## config.mk

```make
export PLATFORM = ihp-sg13g2
export DESIGN_NAME = imem_loader_flat
export DESIGN_NICKNAME = d
export VERILOG_FILES = /design/src/rtl/imem_loader_pkg.sv /design/src/rtl/imem_loader_if.sv /design/src/rtl/imem_loader_packer.sv /design/src/rtl/imem_loader.sv /design/src/flat_wrapper.sv
export SDC_FILE = /design/constraint.sdc
export NUM_CORES = 1
export LEC_CHECK = 0
export BUFFER_PORTS_ARGS = -buffer_cell sg13g2_buf_2
export CAP_MARGIN = 40
export CORE_ASPECT_RATIO = 2
export CORE_MARGIN = 25
export CORE_UTILIZATION = 57
export DETAILED_ROUTE_END_ITERATION = 8
export MAX_ROUTING_LAYER = Metal4
export PLACE_DENSITY = 0.81
export SYNTH_ARGS = -nofsm -noshare
export SYNTH_HDL_FRONTEND = slang
export SYNTH_SLANG_ARGS = --single-unit
```

## constraint.sdc

```tcl
create_clock -name CLK -period 1.4 [get_ports CLK]
set_input_delay 0.14 -clock CLK [delete_from_list [all_inputs] [get_ports CLK]]
set_output_delay 0.14 -clock CLK [all_outputs]
set_load 0.05 [all_outputs]
```

## src/rtl/imem_loader_pkg.sv

```systemverilog
// Shared types and constants for the instruction-memory loader.
package imem_loader_pkg;

  // Loader states; DONE and ERR are terminal until a start pulse.
  typedef enum logic [2:0] {
    HDR_HI = 3'd0,
    HDR_LO = 3'd1,
    DATA   = 3'd2,
    CSUM   = 3'd3,
    DONE   = 3'd4,
    ERR    = 3'd5
  } state_e;

  // Frame header is a big-endian word count of this many bytes.
  localparam int HDR_BYTES = 2;
  localparam int CNT_W     = 8 * HDR_BYTES;

  // States in which the loader is consuming stream bytes.
  function automatic logic is_rx(state_e s);
    return (s == HDR_HI) || (s == HDR_LO) || (s == DATA) || (s == CSUM);
  endfunction

endpackage

```

## src/rtl/imem_loader_if.sv

```systemverilog
// Stream, instruction-memory write and status bundle for imem_loader.
// slave: the loader side; master: the environment driving the stream.
interface imem_loader_if #(
  parameter int WL = 32,
  parameter int AW = 8
);
  logic          start;
  logic [7:0]    s_data;
  logic          s_valid;
  logic          s_ready;
  logic          im_we;
  logic [AW-1:0] im_addr;
  logic [WL-1:0] im_wd;
  logic          cpu_rst_n;
  logic          busy;
  logic          done;
  logic          err;

  modport slave (
    input  start, s_data, s_valid,
    output s_ready, im_we, im_addr, im_wd, cpu_rst_n, busy, done, err
  );

  modport master (
    output start, s_data, s_valid,
    input  s_ready, im_we, im_addr, im_wd, cpu_rst_n, busy, done, err
  );
endinterface

```

## src/rtl/imem_loader_packer.sv

```systemverilog
// byte_to_word_packer: shifts bytes MSB-first into a word and pulses
// word_full_o on the byte that completes it. word_o is the completed
// word (including the current byte) and is meaningful with word_full_o.
module byte_to_word_packer #(
  parameter int WL = 32
) (
  input  logic          clk_i,
  input  logic          rst_ni,
  input  logic          clear_i,
  input  logic          shift_en_i,
  input  logic [7:0]    shift_in_i,
  output logic [WL-1:0] word_o,
  output logic          word_full_o
);
  localparam int BPW = WL / 8;
  localparam int BCW = (BPW > 1) ? $clog2(BPW) : 1;
  localparam logic [BCW-1:0] LAST = BCW'(BPW - 1);

  logic [WL-1:0]  sr_q, sr_d;
  logic [BCW-1:0] cnt_q, cnt_d;

  // Next shift-register value and byte-in-word counter (wraps per word).
  always_comb begin
    sr_d  = (sr_q << 8) | WL'(shift_in_i);
    cnt_d = cnt_q;
    if (clear_i) begin
      cnt_d = '0;
    end else if (shift_en_i) begin
      cnt_d = (cnt_q == LAST) ? '0 : cnt_q + 1'b1;
    end
  end

  // Counter is control and is reset; the shift register is pure data.
  always_ff @(posedge clk_i) begin
    if (!rst_ni) begin
      cnt_q <= '0;
    end else begin
      cnt_q <= cnt_d;
    end
    if (shift_en_i) begin
      sr_q <= sr_d;
    end
  end

  assign word_o      = sr_d;
  assign word_full_o = shift_en_i && (cnt_q == LAST);

endmodule

```

## src/rtl/imem_loader.sv

```systemverilog
// imem_loader: framed byte-stream loader for instruction memory. Holds the
// core in reset until the whole image has been written.
// Optional feature: define IMEM_LOADER_CHECKSUM_EN to require a trailing
// 8-bit XOR checksum byte over header and data.
module imem_loader
  import imem_loader_pkg::*;
#(
  parameter int WL = 32,
  parameter int AW = 8
) (
  input logic         CLK,
  input logic         RST,
  imem_loader_if.slave bus
);
  localparam int               CAP_W = CNT_W + 1;
  localparam logic [CAP_W-1:0] CAP   = CAP_W'(2 ** AW);

`ifdef IMEM_LOADER_CHECKSUM_EN
  localparam state_e FRAME_END = CSUM;
`else
  localparam state_e FRAME_END = DONE;
`endif

  state_e          state_q, state_d;
  logic            s_ready_q, s_ready_d;
  logic            busy_q, busy_d;
  logic            done_q, done_d;
  logic            err_q, err_d;
  logic            cpu_rst_n_q;

  logic [CNT_W-1:0] count_q;
  logic [CNT_W-1:0] n_hdr;
  logic [AW:0]      widx_q, widx_inc;
  logic             im_we_q;
  logic [AW-1:0]    im_addr_q;
  logic [WL-1:0]    im_wd_q;

  logic            acc, restart, shift_en, word_full, last_word;
  logic [WL-1:0]   word;

`ifdef IMEM_LOADER_CHECKSUM_EN
  logic [7:0]      csum_q;
`endif

  assign acc       = bus.s_valid && s_ready_q;
  assign restart   = bus.start && ((state_q == DONE) || (state_q == ERR));
  assign shift_en  = acc && (state_q == DATA);
  assign n_hdr     = {count_q[CNT_W-1:8], bus.s_data};
  assign widx_inc  = widx_q + 1'b1;
  assign last_word = (CAP_W'(widx_inc) == CAP_W'(count_q));

  byte_to_word_packer #(.WL(WL)) u_packer (
    .clk_i       (CLK),
    .rst_ni      (RST),
    .clear_i     (restart),
    .shift_en_i  (shift_en),
    .shift_in_i  (bus.s_data),
    .word_o      (word),
    .word_full_o (word_full)
  );

  // State register; status outputs are registered from the next state.
  always_ff @(posedge CLK) begin
    if (!RST) begin
      state_q     <= HDR_HI;
      s_ready_q   <= 1'b0;
      busy_q      <= 1'b0;
      done_q      <= 1'b0;
      err_q       <= 1'b0;
      cpu_rst_n_q <= 1'b0;
    end else begin
      state_q     <= state_d;
      s_ready_q   <= s_ready_d;
      busy_q      <= busy_d;
      done_q      <= done_d;
      err_q       <= err_d;
      cpu_rst_n_q <= done_d;
    end
  end

  // Next-state logic: header parse, word counting, checksum, restart.
  always_comb begin
    state_d = state_q;
    unique case (state_q)
      HDR_HI: if (acc) state_d = HDR_LO;
      HDR_LO: begin
        if (acc) begin
          if (CAP_W'(n_hdr) > CAP)   state_d = ERR;
          else if (n_hdr == '0)      state_d = FRAME_END;
          else                       state_d = DATA;
        end
      end
      DATA: if (word_full && last_word) state_d = FRAME_END;
`ifdef IMEM_LOADER_CHECKSUM_EN
      CSUM: if (acc) state_d = (bus.s_data == csum_q) ? DONE : ERR;
`else
      CSUM: state_d = ERR;
`endif
      DONE, ERR: if (bus.start) state_d = HDR_HI;
      default: state_d = HDR_HI;
    endcase
  end

  // Output decode of the next state, registered above.
  always_comb begin
    s_ready_d = is_rx(state_d);
    busy_d    = is_rx(state_d);
    done_d    = (state_d == DONE);
    err_d     = (state_d == ERR);
  end

  // Word index and registered memory-write port.
  always_ff @(posedge CLK) begin
    if (!RST) begin
      widx_q    <= '0;
      im_we_q   <= 1'b0;
      im_addr_q <= '0;
      im_wd_q   <= '0;
    end else begin
      im_we_q <= word_full;
      if (word_full) begin
        im_addr_q <= widx_q[AW-1:0];
        im_wd_q   <= word;
        widx_q    <= widx_inc;
      end
      if (restart) begin
        widx_q <= '0;
      end
    end
  end

  // Header word count latch; only read after both bytes are in.
  always_ff @(posedge CLK) begin
    if (acc && (state_q == HDR_HI)) count_q[CNT_W-1:8] <= bus.s_data;
    if (acc && (state_q == HDR_LO)) count_q[7:0]       <= bus.s_data;
  end

`ifdef IMEM_LOADER_CHECKSUM_EN
  // Running XOR of header and data bytes.
  always_ff @(posedge CLK) begin
    if (!RST || restart) begin
      csum_q <= 8'h00;
    end else if (acc && (state_q != CSUM)) begin
      csum_q <= csum_q ^ bus.s_data;
    end
  end
`endif

  assign bus.s_ready   = s_ready_q;
  assign bus.busy      = busy_q;
  assign bus.done      = done_q;
  assign bus.err       = err_q;
  assign bus.cpu_rst_n = cpu_rst_n_q;
  assign bus.im_we     = im_we_q;
  assign bus.im_addr   = im_addr_q;
  assign bus.im_wd     = im_wd_q;

endmodule
```

## src/flat_wrapper.sv

```systemverilog
// flat-port wrapper written by rule: the top's interface ports become plain ports
module imem_loader_flat import imem_loader_pkg::*;
#(
  parameter int WL = 32,
  parameter int AW = 8
)
  (CLK, RST, bus_start, bus_s_data, bus_s_valid, bus_s_ready, bus_im_we, bus_im_addr, bus_im_wd, bus_cpu_rst_n, bus_busy, bus_done, bus_err);
  imem_loader_if #(.WL(WL), .AW(AW)) bus_i ();
  input logic CLK;
  input logic RST;
  input wire logic [$bits(bus_i.start)-1:0] bus_start;
  input wire logic [$bits(bus_i.s_data)-1:0] bus_s_data;
  input wire logic [$bits(bus_i.s_valid)-1:0] bus_s_valid;
  output wire logic [$bits(bus_i.s_ready)-1:0] bus_s_ready;
  output wire logic [$bits(bus_i.im_we)-1:0] bus_im_we;
  output wire logic [$bits(bus_i.im_addr)-1:0] bus_im_addr;
  output wire logic [$bits(bus_i.im_wd)-1:0] bus_im_wd;
  output wire logic [$bits(bus_i.cpu_rst_n)-1:0] bus_cpu_rst_n;
  output wire logic [$bits(bus_i.busy)-1:0] bus_busy;
  output wire logic [$bits(bus_i.done)-1:0] bus_done;
  output wire logic [$bits(bus_i.err)-1:0] bus_err;
  assign bus_i.start = bus_start;
  assign bus_i.s_data = bus_s_data;
  assign bus_i.s_valid = bus_s_valid;
  assign bus_s_ready = bus_i.s_ready;
  assign bus_im_we = bus_i.im_we;
  assign bus_im_addr = bus_i.im_addr;
  assign bus_im_wd = bus_i.im_wd;
  assign bus_cpu_rst_n = bus_i.cpu_rst_n;
  assign bus_busy = bus_i.busy;
  assign bus_done = bus_i.done;
  assign bus_err = bus_i.err;
  imem_loader #(.WL(WL), .AW(AW)) u_core (.CLK(CLK), .RST(RST), .bus(bus_i));
endmodule
```

==> results of run 1 <==
[kinds of logic (layout without fill, tap and decap cells)]
logic type / Yosys count / after routing
AOI/OAI and AO/OA: 62 / 62
other: 1 / 98
buffers and inverters: 36 / 145
muxes: 40 / 40
DFF: 98 / 98
and+or+nand+nor: 167 / 167
xor gates and xnor gates: 18 / 18
[per-layer routing]
layer | vias up | track usage | wire, µm
Metal5 | - | - | 0
Metal4 | 0 | 0.00311 | 775
Metal3 | 110 | 0.0866 | 4960
Metal2 | 1554 | 0.224 | 9760
Metal1 | 1807 | - | -
[per-stage QoR]
stage	cell area, µm²	hold slack [ps]
2_1_floorplan	8820	227
3_3_place_gp	9550	285
3_5_place_dp	9550	292
4_1_cts	10400	19.9
5_1_grt	10400	18.9
6_report	10400	35.9
[where the power goes]
part	total [W]	switching (W)	internal [W]
clock network	0.00259	0.000846	0.00174
logic	0.000330	0.000178	0.000152
registers	0.00402	0.0000735	0.00395
total	0.00694	0.00110	0.00584
[state kept, by name (all words and copies together) (netlist names)]
| register | flops |
|---|---|
| u_core.bus.done | 1 |
| u_core.u_packer.cnt_q | 2 |
| u_core.count_q | 16 |
| u_core.bus.im_wd | 32 |
| u_core.bus.im_addr | 8 |
| u_core.widx_q | 9 |
| u_core.state_q | 3 |
| u_core.bus.busy | 1 |
| u_core.bus.im_we | 1 |
| u_core.u_packer.sr_q | 24 |
| u_core.bus.err | 1 |
[final cells by class]
type / count / area (µm²) / share of cell area
Sequential cell: 98 / 4800 / 0.462
Multi-Input combinational cell: 287 / 3050 / 0.293
Timing Repair Buffer: 104 / 954 / 0.0917
Clock buffer: 17 / 749 / 0.0720
Tie cell: 98 / 711 / 0.0684
Clock inverter: 14 / 76.2 / 0.00733
Inverter: 10 / 54.4 / 0.00523
[how the worst max path moves through the flow]
stage | endpoint | slack (ps) | cells after the start
CTS | u_core.bus.im_wd[17]$_SDFFE_PN0P_ | 60 | 7
detailed placement | u_core.bus.im_wd[17]$_SDFFE_PN0P_ | 40 | 8
finish | u_core.widx_q[8]$_SDFFE_PP0P_ | 80 | 7
global route | u_core.bus.done$_SDFF_PN0_ | -20 | 6
floorplan | u_core.bus.im_addr[5]$_SDFFE_PN0P_ | 70 | 6
global placement | u_core.bus.im_wd[23]$_SDFFE_PN0P_ | 60 | 8
[repair_timing]
item | in CTS | in global routing
setup buffers | 0 | 2
resized for setup | 0 | 6
endpoints found under the setup margin | 0 | 25
[worst max-delay path: stages, from the launching register on]
cell             delay (ps)
sg13g2_dfrbpq_1         210
sg13g2_nand4_1          130
sg13g2_nor4_2           230
sg13g2_buf_1            150
sg13g2_and4_1           200
sg13g2_nand2_1          100
sg13g2_xor2_1           120
sg13g2_nor2_1            50
[layout by cell type, fill, tap and decap left out, drive strengths merged]
master / count
a221oi: 3
mux2: 40
and3: 7
a21o: 3
and2: 3
xor2: 10
nand4: 3
o21ai: 8
nand2b: 46
a21oi: 46
buf: 121
inv: 24
or2: 2
nor3: 9
a22oi: 2
nand2: 55
nor4: 6
and4: 3
nand3: 5
tiehi: 98
nor2b: 5
nor2: 20
dfrbpq: 98
or4: 3
xnor2: 8
==> impl_metrics.env, run 1 <==
export IMPL_synth_flop_cell="sg13g2_dfrbpq_1"
export IMPL_crit_path_start_kind="flip-flop"
export IMPL_timing_critical_path_required_ps=1570
export IMPL_min_path_cells=2
export IMPL_wl_mm=15.5
export IMPL_worstSetupStartpoint="u_core.u_packer.cnt_q[0]$_SDFFE_PP0P_"
export IMPL_synth_comb_area_leader="simple AND/OR/NAND/NOR gates"
export IMPL_min_from="RST"
export IMPL_clkSinkCount=98
export IMPL_n_tap_cell=0
export IMPL_hold_viol_final=0
export IMPL_routabilityCongestion=0.649
export IMPL_floorplan_initialDensity=0.584
export IMPL_timing_fmax_mhz=760
export IMPL_drc_errors=0
export IMPL_antenna_cells=0
export IMPL_num_nets_final=628
export IMPL_fillerInstances=597
export IMPL_r2r_start="u_core.u_packer.cnt_q[0]$_SDFFE_PP0P_"
export IMPL_die_h_um=219
export IMPL_power_density_mw_per_mm2=667
export IMPL_synthCells=422
export IMPL_grt_start_max_net_pins=17
export IMPL_timing_hold_worst_class="in2reg"
export IMPL_post_layout_nonfiller_instances=628
export IMPL_syn_area_mm2=0.00811
export IMPL_setup_violations=0
export IMPL_max_cap_viol_count=0
export IMPL_reg2reg_to="u_core.widx_q[8]$_SDFFE_PP0P_"
export IMPL_grt_remaining_overflow=0
export IMPL_die_area_mm2=0.0294
export IMPL_post_synth_xor_area_fraction=0.0322
export IMPL_synthesis_area_per_instance_um2=19.2
export IMPL_failed_checks="fanout limit"
export IMPL_clk_path_buf_depth=2
export IMPL_drive_gt1_frac=0.154
export IMPL_power_ir_vdd_worst_mv=7.70
export IMPL_synth_cell_type_count=27
export IMPL_row_count=44
export IMPL_boundary_pin_count=58
export IMPL_cts_hold_buffers_added=0
export IMPL_run_status="complete, but fails checks"
export IMPL_final_critical_path_time_including_i_o_delays_and_setup_ps=1320
export IMPL_post_synth_most_frequent_cells="98 x sg13g2_dfrbpq_1, 55 x sg13g2_nand2_1, 46 x sg13g2_a21oi_1, 46 x sg13g2_nand2b_1, 40 x sg13g2_mux2_1"
export IMPL_worst_endpoint_arrival_ps=1490
export IMPL_clkLatencyLatePin_ps=300
export IMPL_dominant_cell_by_count_in_the_synthesized_netlist="sg13g2_dfrbpq_1"
export IMPL_grt_pass1_vias=3452
export IMPL_count_of_nets_left_with_antenna_violations_after_detail_routing=0
export IMPL_preCtsSetupSlack_ps=37.2
export IMPL_finalCritPeriodShare=0.940
export IMPL_post_drt_wl_per_cell_um=24.7
export IMPL_dpl_cell_count=595
export IMPL_synth_warning_count=1
export IMPL_crit_path_max_fanout=4
export IMPL_synth_compound_area_frac=0.0731
export IMPL_setup_repair_after_global_routing_missed_its_margin="true"
export IMPL_number_of_max_fanout_violations_in_the_final_report=1
export IMPL_cellLeakagePower_nw=286
export IMPL_worstSetupPathType="reg2reg"
export IMPL_avgViaCountPerCell=5.53
export IMPL_drt_iter0_markers=199
export IMPL_grt_pass1_wl_mm=23.9
export IMPL_design_power_total_w=0.00694
export IMPL_flow_area_growth_from_synthesis_pct=28.2
export IMPL_tns_setup_ps=0
export IMPL_port_buffers=57
export IMPL_fin_util=0.749
export IMPL_yosys_area_top_type_share=0.592
export IMPL_synth_seq_area_share=0.592
export IMPL_gr_usage_all_layers=0.103
export IMPL_detailedPlacementHpwl_mm=12.1
export IMPL_pins_over_slew_limit=0
export IMPL_synth_mux_area_fraction=0.0895
export IMPL_r2r_cells=7
export IMPL_synth_largest_area_cell="sg13g2_dfrbpq_1"
export IMPL_endpoint_kind="flip-flop"
export IMPL_yosys_register_bits=98
export IMPL_number_of_antenna_violations_at_the_first_check_in_global_routing=0
export IMPL_drtPass1Iterations=4
export IMPL_max_slew_worst_pin_slew_ps=302
export IMPL_core_area_mm2=0.0139
export IMPL_tritoncts="built"
export IMPL_cts_buffers_inserted=17
export IMPL_ff2ff_setup_slack_ps=80
export IMPL_clock_tree_htree_level_count=4
export IMPL_route_vias_total=3471
export IMPL_slew_headroom=0.879
export IMPL_final_setup_worst_slack_ps=83.8
export IMPL_clock_pin_slew_worst_setup_and_hold_paths_ps=30
export IMPL_synth_simple_area_share=0.180
export IMPL_floorplan_die_width_um=134
export IMPL_clock_skew_ps=3.28
export IMPL_timing_hold_worst_endpoint="u_core.bus.im_we$_SDFF_PN0_"
export IMPL_clockRootBuffer="sg13g2_buf_8"
export IMPL_synth_area_top_cells="sg13g2_dfrbpq_1 59%, sg13g2_mux2_1 8.9%, sg13g2_a21oi_1 5.1%"
(Power assumes the default switching activity.)
==> run 2: changes to the inputs <==
SETUP_SLACK_MARGIN = 0.1   (was unset)
==> run 2 against run 1 <==
  * The flow still finishes with violations (fanout limit)
  * Clock-buffer cell count unchanged
  * Die area unchanged
  * Clock skew is 7.6 ps higher
  * Fmax grew 2.1%
  * Critical path type unchanged
==> impl_metrics.env, run 2 (synthesis results as in run 1) <==
export IMPL_metal2_wire_length_mm=9.60
export IMPL_detailroute_wirelength_metal4_um=840
export IMPL_flow_area_growth_from_synthesis_pct=29.4
export IMPL_clock_pin_slew_worst_setup_and_hold_paths_ps=30
export IMPL_pins_over_slew_limit=0
export IMPL_fin_util=0.755
export IMPL_num_nets_final=637
export IMPL_number_of_antenna_violations_at_the_first_check_in_global_routing=0
export IMPL_tritoncts="built"
export IMPL_core_area_mm2=0.0139
export IMPL_routabilityCongestion=0.650
export IMPL_antenna_cells=0
export IMPL_clkSinkCount=98
export IMPL_detailedPlacementHpwl_mm=12.1
export IMPL_crit_path_start_kind="flip-flop"
export IMPL_route_vias_total=3504
export IMPL_timing_critical_path_required_ps=1550
export IMPL_drt_iter0_markers=233
export IMPL_clockRootBuffer="sg13g2_buf_8"
export IMPL_n_tap_cell=0
export IMPL_drive_gt1_frac=0.168
export IMPL_grt_pass1_wl_mm=24.0
export IMPL_placed_cell_areas_mm2=0.00950
export IMPL_grt_pass1_vias=3419
export IMPL_hold_viol_final=0
export IMPL_worstSetupPathType="reg2reg"
export IMPL_count_of_nets_left_with_antenna_violations_after_detail_routing=0
export IMPL_grt_start_max_net_pins=17
export IMPL_avgViaCountPerCell=5.50
export IMPL_gr_usage_all_layers=0.103
export IMPL_run_status="complete, but fails checks"
export IMPL_power_ir_vdd_worst_mv=38.6
export IMPL_max_cap_viol_count=0
export IMPL_port_buffers=57
export IMPL_timing_hold_worst_class="in2reg"
export IMPL_number_of_max_fanout_violations_in_the_final_report=1
export IMPL_max_slew_worst_pin_slew_ps=284
export IMPL_design_area_mm2=0.0105
export IMPL_grt_remaining_overflow=0
export IMPL_design_power_total_w=0.00694
export IMPL_final_critical_path_time_including_i_o_delays_and_setup_ps=1290
export IMPL_cts_buffers_inserted=17
export IMPL_layout_cells_most_common_list="98 x sg13g2_tiehi, 90 x sg13g2_dfrbpq_1, 71 x sg13g2_buf_2"
export IMPL_power_density_mw_per_mm2=661
export IMPL_drc_errors=0
export IMPL_post_drt_wl_per_cell_um=24.3
export IMPL_finalCritPeriodShare=0.921
export IMPL_crit_path_max_fanout=8
export IMPL_clock_skew_ps=10.9
export IMPL_clkLatencyLatePin_ps=300
export IMPL_setup_violations=0
export IMPL_routed_metal3_length_mm=5.05
export IMPL_timing_fmax_mhz=775
export IMPL_wl_mm=15.5
export IMPL_die_area_mm2=0.0294
export IMPL_cellLeakagePower_nw=281
export IMPL_slew_headroom=0.887
export IMPL_boundary_pin_count=58
export IMPL_drtPass1Iterations=4
export IMPL_row_count=44
export IMPL_failed_checks="fanout limit"
export IMPL_largest_register_ff_count=32
export IMPL_endpoint_kind="flip-flop"
export IMPL_setup_repair_after_global_routing_missed_its_margin="true"
export IMPL_layout_commonest_cell="sg13g2_tiehi"
export IMPL_worst_endpoint_arrival_ps=1440
export IMPL_clock_tree_htree_level_count=4
export IMPL_floorplan_die_width_um=134
export IMPL_clk_path_buf_depth=2
export IMPL_die_h_um=219
export IMPL_floorplan_initialDensity=0.584
[run 2: worst max-delay path, cell delays in order, from the launching register on]
cell and delay (ps):
sg13g2_dfrbpq_2 220, sg13g2_buf_2 110, sg13g2_and2_1 120, sg13g2_xnor2_1 100
sg13g2_a221oi_1 100, sg13g2_a21o_1 140, sg13g2_or4_1 210, sg13g2_a221oi_1 140
[run 2: worst paths after layout]
check                                      endpoint  slack [ps]  cells past startpoint                               start
setup reg to reg         u_core.bus.done$_SDFF_PN0_         110                      7       u_core.widx_q[0]$_SDFFE_PP0P_
hold / removal     u_core.bus.im_wd[3]$_SDFFE_PN0P_          60                      3                       bus_s_data[3]
hold reg to reg   u_core.bus.im_wd[29]$_SDFFE_PN0P_         300                      2  u_core.u_packer.sr_q[21]$_DFFE_PP_
setup / recovery         u_core.bus.done$_SDFF_PN0_         110                      7       u_core.widx_q[0]$_SDFFE_PP0P_
[run 2: cell type report]
class                      count  area [µm²]
timing repair buffer         113        1020
tie                           98         711
clock buffer                  17         749
inverter                      10        54.4
sequential                    98        4820
clock inverter                14        76.2
multi-input combinational    287        3070
fill                         586        3400
[run 2: report_power, final]
part	switching [W]	internal, W
Sequential	0.0000758	0.00395
Clock	0.000828	0.00174
Combinational	0.000182	0.000161
Total	0.00109	0.00585
[run 2: per-layer routing]
| metal | global-route usage | vias to the layer above | part of all wire |
|---|---|---|---|
| Metal1 | - | 1828 | - |
| Metal2 | 0.221 | 1557 | 0.62 |
| Metal3 | 0.0897 | 119 | 0.33 |
| Metal4 | 0.00217 | 0 | 0.054 |
| Metal5 | - | - | 0 |
[run 2: metrics by stage]
stage	setup TNS [ps]	instances	hold WS (ps)	setup slack (ps)
CTS	0	629	16.1	75.1
global route	0	637	50.0	43.7
floorplan	0	519	227	172
detailed placement	-5.14	594	293	-5.14
finish	0	637	55.6	110
global placement	0	594	287	25.0
[run 2: repair_timing]
item	in CTS	in global routing
endpoints found under the setup margin	33	40
pin swaps	4	4
setup buffers	4	7
hold buffers	0	1
endpoints found under the hold margin	0	1
resized for setup	7	13
==> run 3: changes to the inputs <==
CORE_UTILIZATION = 40   (was 57)
PLACE_DENSITY = 0.6   (was 0.81)
REMOVE_ABC_BUFFERS = 1   (was unset)
==> run 3 against run 2 <==
  * Register-to-register slack gained 20 ps
  * Clock power is essentially flat
  * Critical endpoint unchanged
  * Fmax grew 1.5%
  * Wire length shrank 3.2%
  * Core utilization shrank 22 points
  * Largest cell class unchanged
  * The run still ends with fanout limit unresolved
  * Highest routed layer unchanged
  * Total power grew 0.35%
==> impl_metrics.env, run 3 (synthesis results as in run 1) <==
export IMPL_run_status="complete, but fails checks"
export IMPL_failed_checks="fanout limit"
export IMPL_gr_usage_all_layers=0.0786
export IMPL_drtPass1Iterations=4
export IMPL_setup_repair_after_global_routing_missed_its_margin="true"
export IMPL_grt_start_max_net_pins=17
export IMPL_n_tap_cell=0
export IMPL_final_critical_path_time_including_i_o_delays_and_setup_ps=1270
export IMPL_clock_pin_slew_worst_setup_and_hold_paths_ps=30
export IMPL_hold_viol_final=0
export IMPL_power_ir_vdd_worst_mv=9.34
export IMPL_core_area_mm2=0.0196
export IMPL_grt_remaining_overflow=0
export IMPL_routed_metal3_length_mm=5.43
export IMPL_worst_endpoint_arrival_ps=1430
export IMPL_detailedPlacementHpwl_mm=11.7
export IMPL_die_area_mm2=0.0379
export IMPL_cts_buffers_inserted=17
export IMPL_power_combinational_fraction=0.050
export IMPL_fillerInstances=1132
export IMPL_drive_gt1_frac=0.165
export IMPL_routabilityCongestion=0.589
export IMPL_drt_iter0_markers=141
export IMPL_p_switching_w=0.00111
export IMPL_clkLatencyLatePin_ps=300
export IMPL_count_of_nets_left_with_antenna_violations_after_detail_routing=0
export IMPL_clock_skew_ps=3.73
export IMPL_clockRootBuffer="sg13g2_buf_8"
export IMPL_number_of_max_fanout_violations_in_the_final_report=1
export IMPL_tritoncts="built"
export IMPL_detailroute_wirelength_metal4_um=158
export IMPL_p_seq_frac=0.578
export IMPL_max_cap_viol_count=0
export IMPL_antenna_cells=0
export IMPL_largest_register_ff_count=32
export IMPL_worstSetupPathType="reg2reg"
export IMPL_floorplan_die_width_um=151
export IMPL_cts_hold_buffers_added=0
export IMPL_grt_pass1_vias=3475
export IMPL_metal2_wire_length_mm=9.42
export IMPL_wl_mm=15.0
export IMPL_tns_setup_ps=0
export IMPL_crit_path_start_kind="flip-flop"
export IMPL_clkPwrFrac=0.372
export IMPL_floorplan_initialDensity=0.413
export IMPL_clkSinkCount=98
export IMPL_pins_over_slew_limit=0
export IMPL_endpoint_kind="flip-flop"
export IMPL_clk_path_buf_depth=2
export IMPL_post_drt_wl_per_cell_um=23.1
export IMPL_grt_pass1_wl_mm=23.5
export IMPL_max_slew_worst_pin_slew_ps=352
export IMPL_setup_violations=0
export IMPL_boundary_pin_count=58
export IMPL_cell_internal_pwr_w=0.00586
export IMPL_design_power_total_w=0.00696
export IMPL_crit_path_max_fanout=3
export IMPL_layout_cells_most_common_list="98 x sg13g2_tiehi, 92 x sg13g2_dfrbpq_1, 70 x sg13g2_buf_2"
export IMPL_timing_fmax_mhz=787
export IMPL_flow_area_growth_from_synthesis_pct=30.6
export IMPL_switching_share=0.159
export IMPL_drc_errors=0
export IMPL_timing_critical_path_required_ps=1560
export IMPL_port_buffers=57
export IMPL_layout_commonest_cell="sg13g2_tiehi"
export IMPL_num_nets_final=649
export IMPL_clock_tree_htree_level_count=4
export IMPL_number_of_antenna_violations_at_the_first_check_in_global_routing=0
export IMPL_timing_hold_worst_class="in2reg"
export IMPL_cellLeakagePower_nw=609
export IMPL_avgViaCountPerCell=5.12
export IMPL_route_vias_total=3320
export IMPL_power_density_mw_per_mm2=657
export IMPL_die_h_um=251
export IMPL_finalCritPeriodShare=0.908
export IMPL_row_count=52
export IMPL_slew_headroom=0.860
## run 3: worst max-delay path, cell delays in order (launching register included)
cell	delay (ps)
sg13g2_dfrbpq_2	200
sg13g2_xor2_1	130
sg13g2_buf_1	90
sg13g2_nor2_1	80
sg13g2_a221oi_1	140
sg13g2_a21o_1	140
sg13g2_or4_1	230
sg13g2_a221oi_1	120
## run 3: repair_timing
item,CTS,global route
gates resized for setup,7,22
pin swaps,3,13
endpoints found under the setup margin,12,47
setup buffers,2,15
## run 3: power by group through the flow
stage | registers (W) | logic, W | clock network, W
2_1_floorplan | 0.00404 | 0.000221 | 0
3_3_place_gp | 0.00406 | 0.000310 | 0
3_5_place_dp | 0.00406 | 0.000314 | 0
4_1_cts | 0.00403 | 0.000324 | 0.00264
5_1_grt | 0.00404 | 0.000384 | 0.00275
6_report | 0.00403 | 0.000348 | 0.00259
## run 3: path summary, 6_finish.rpt
path	startpoint	endpoint	slack, ps	cells after the start
setup / recovery	u_core.widx_q[7]$_SDFFE_PP0P_	u_core.bus.done$_SDFF_PN0_	130	7
hold / removal	RST	u_core.bus.im_we$_SDFF_PN0_	50	2
setup reg to reg	u_core.widx_q[7]$_SDFFE_PP0P_	u_core.bus.done$_SDFF_PN0_	130	7
hold reg to reg	u_core.u_packer.sr_q[17]$_DFFE_PP_	u_core.bus.im_wd[25]$_SDFFE_PN0P_	290	2
## run 3: cell type report
| type | instances | area [µm²] | share of cell area |
|---|---|---|---|
| flip-flops and latches | 98 | 4810 | 0.454 |
| multi-input cells | 287 | 3080 | 0.291 |
| repair buffers | 125 | 1110 | 0.105 |
| clock buffers | 17 | 749 | 0.0707 |
| tie cells | 98 | 711 | 0.0671 |
| clock inverters | 14 | 76.2 | 0.00719 |
| inverters | 10 | 54.4 | 0.00514 |
## run 3: metal layers
metal,global-route usage,part of all wire
Metal4,0,0.011
Metal5,-,0
Metal2,0.165,0.63
Metal3,0.0726,0.36
## run 3: per-stage QoR
step	instance area (µm²)	setup WS (ps)	cells	utilization	hold slack [ps]
after global routing	10600	36.8	649	0.540	16.7
final	10600	129	649	0.540	46.6
after CTS	10400	73.7	634	0.529	30.3
after detailed placement	9540	20.4	601	0.486	289
after floorplan	8610	-1610	493	-	227
after global placement	9540	8.23	601	0.486	284
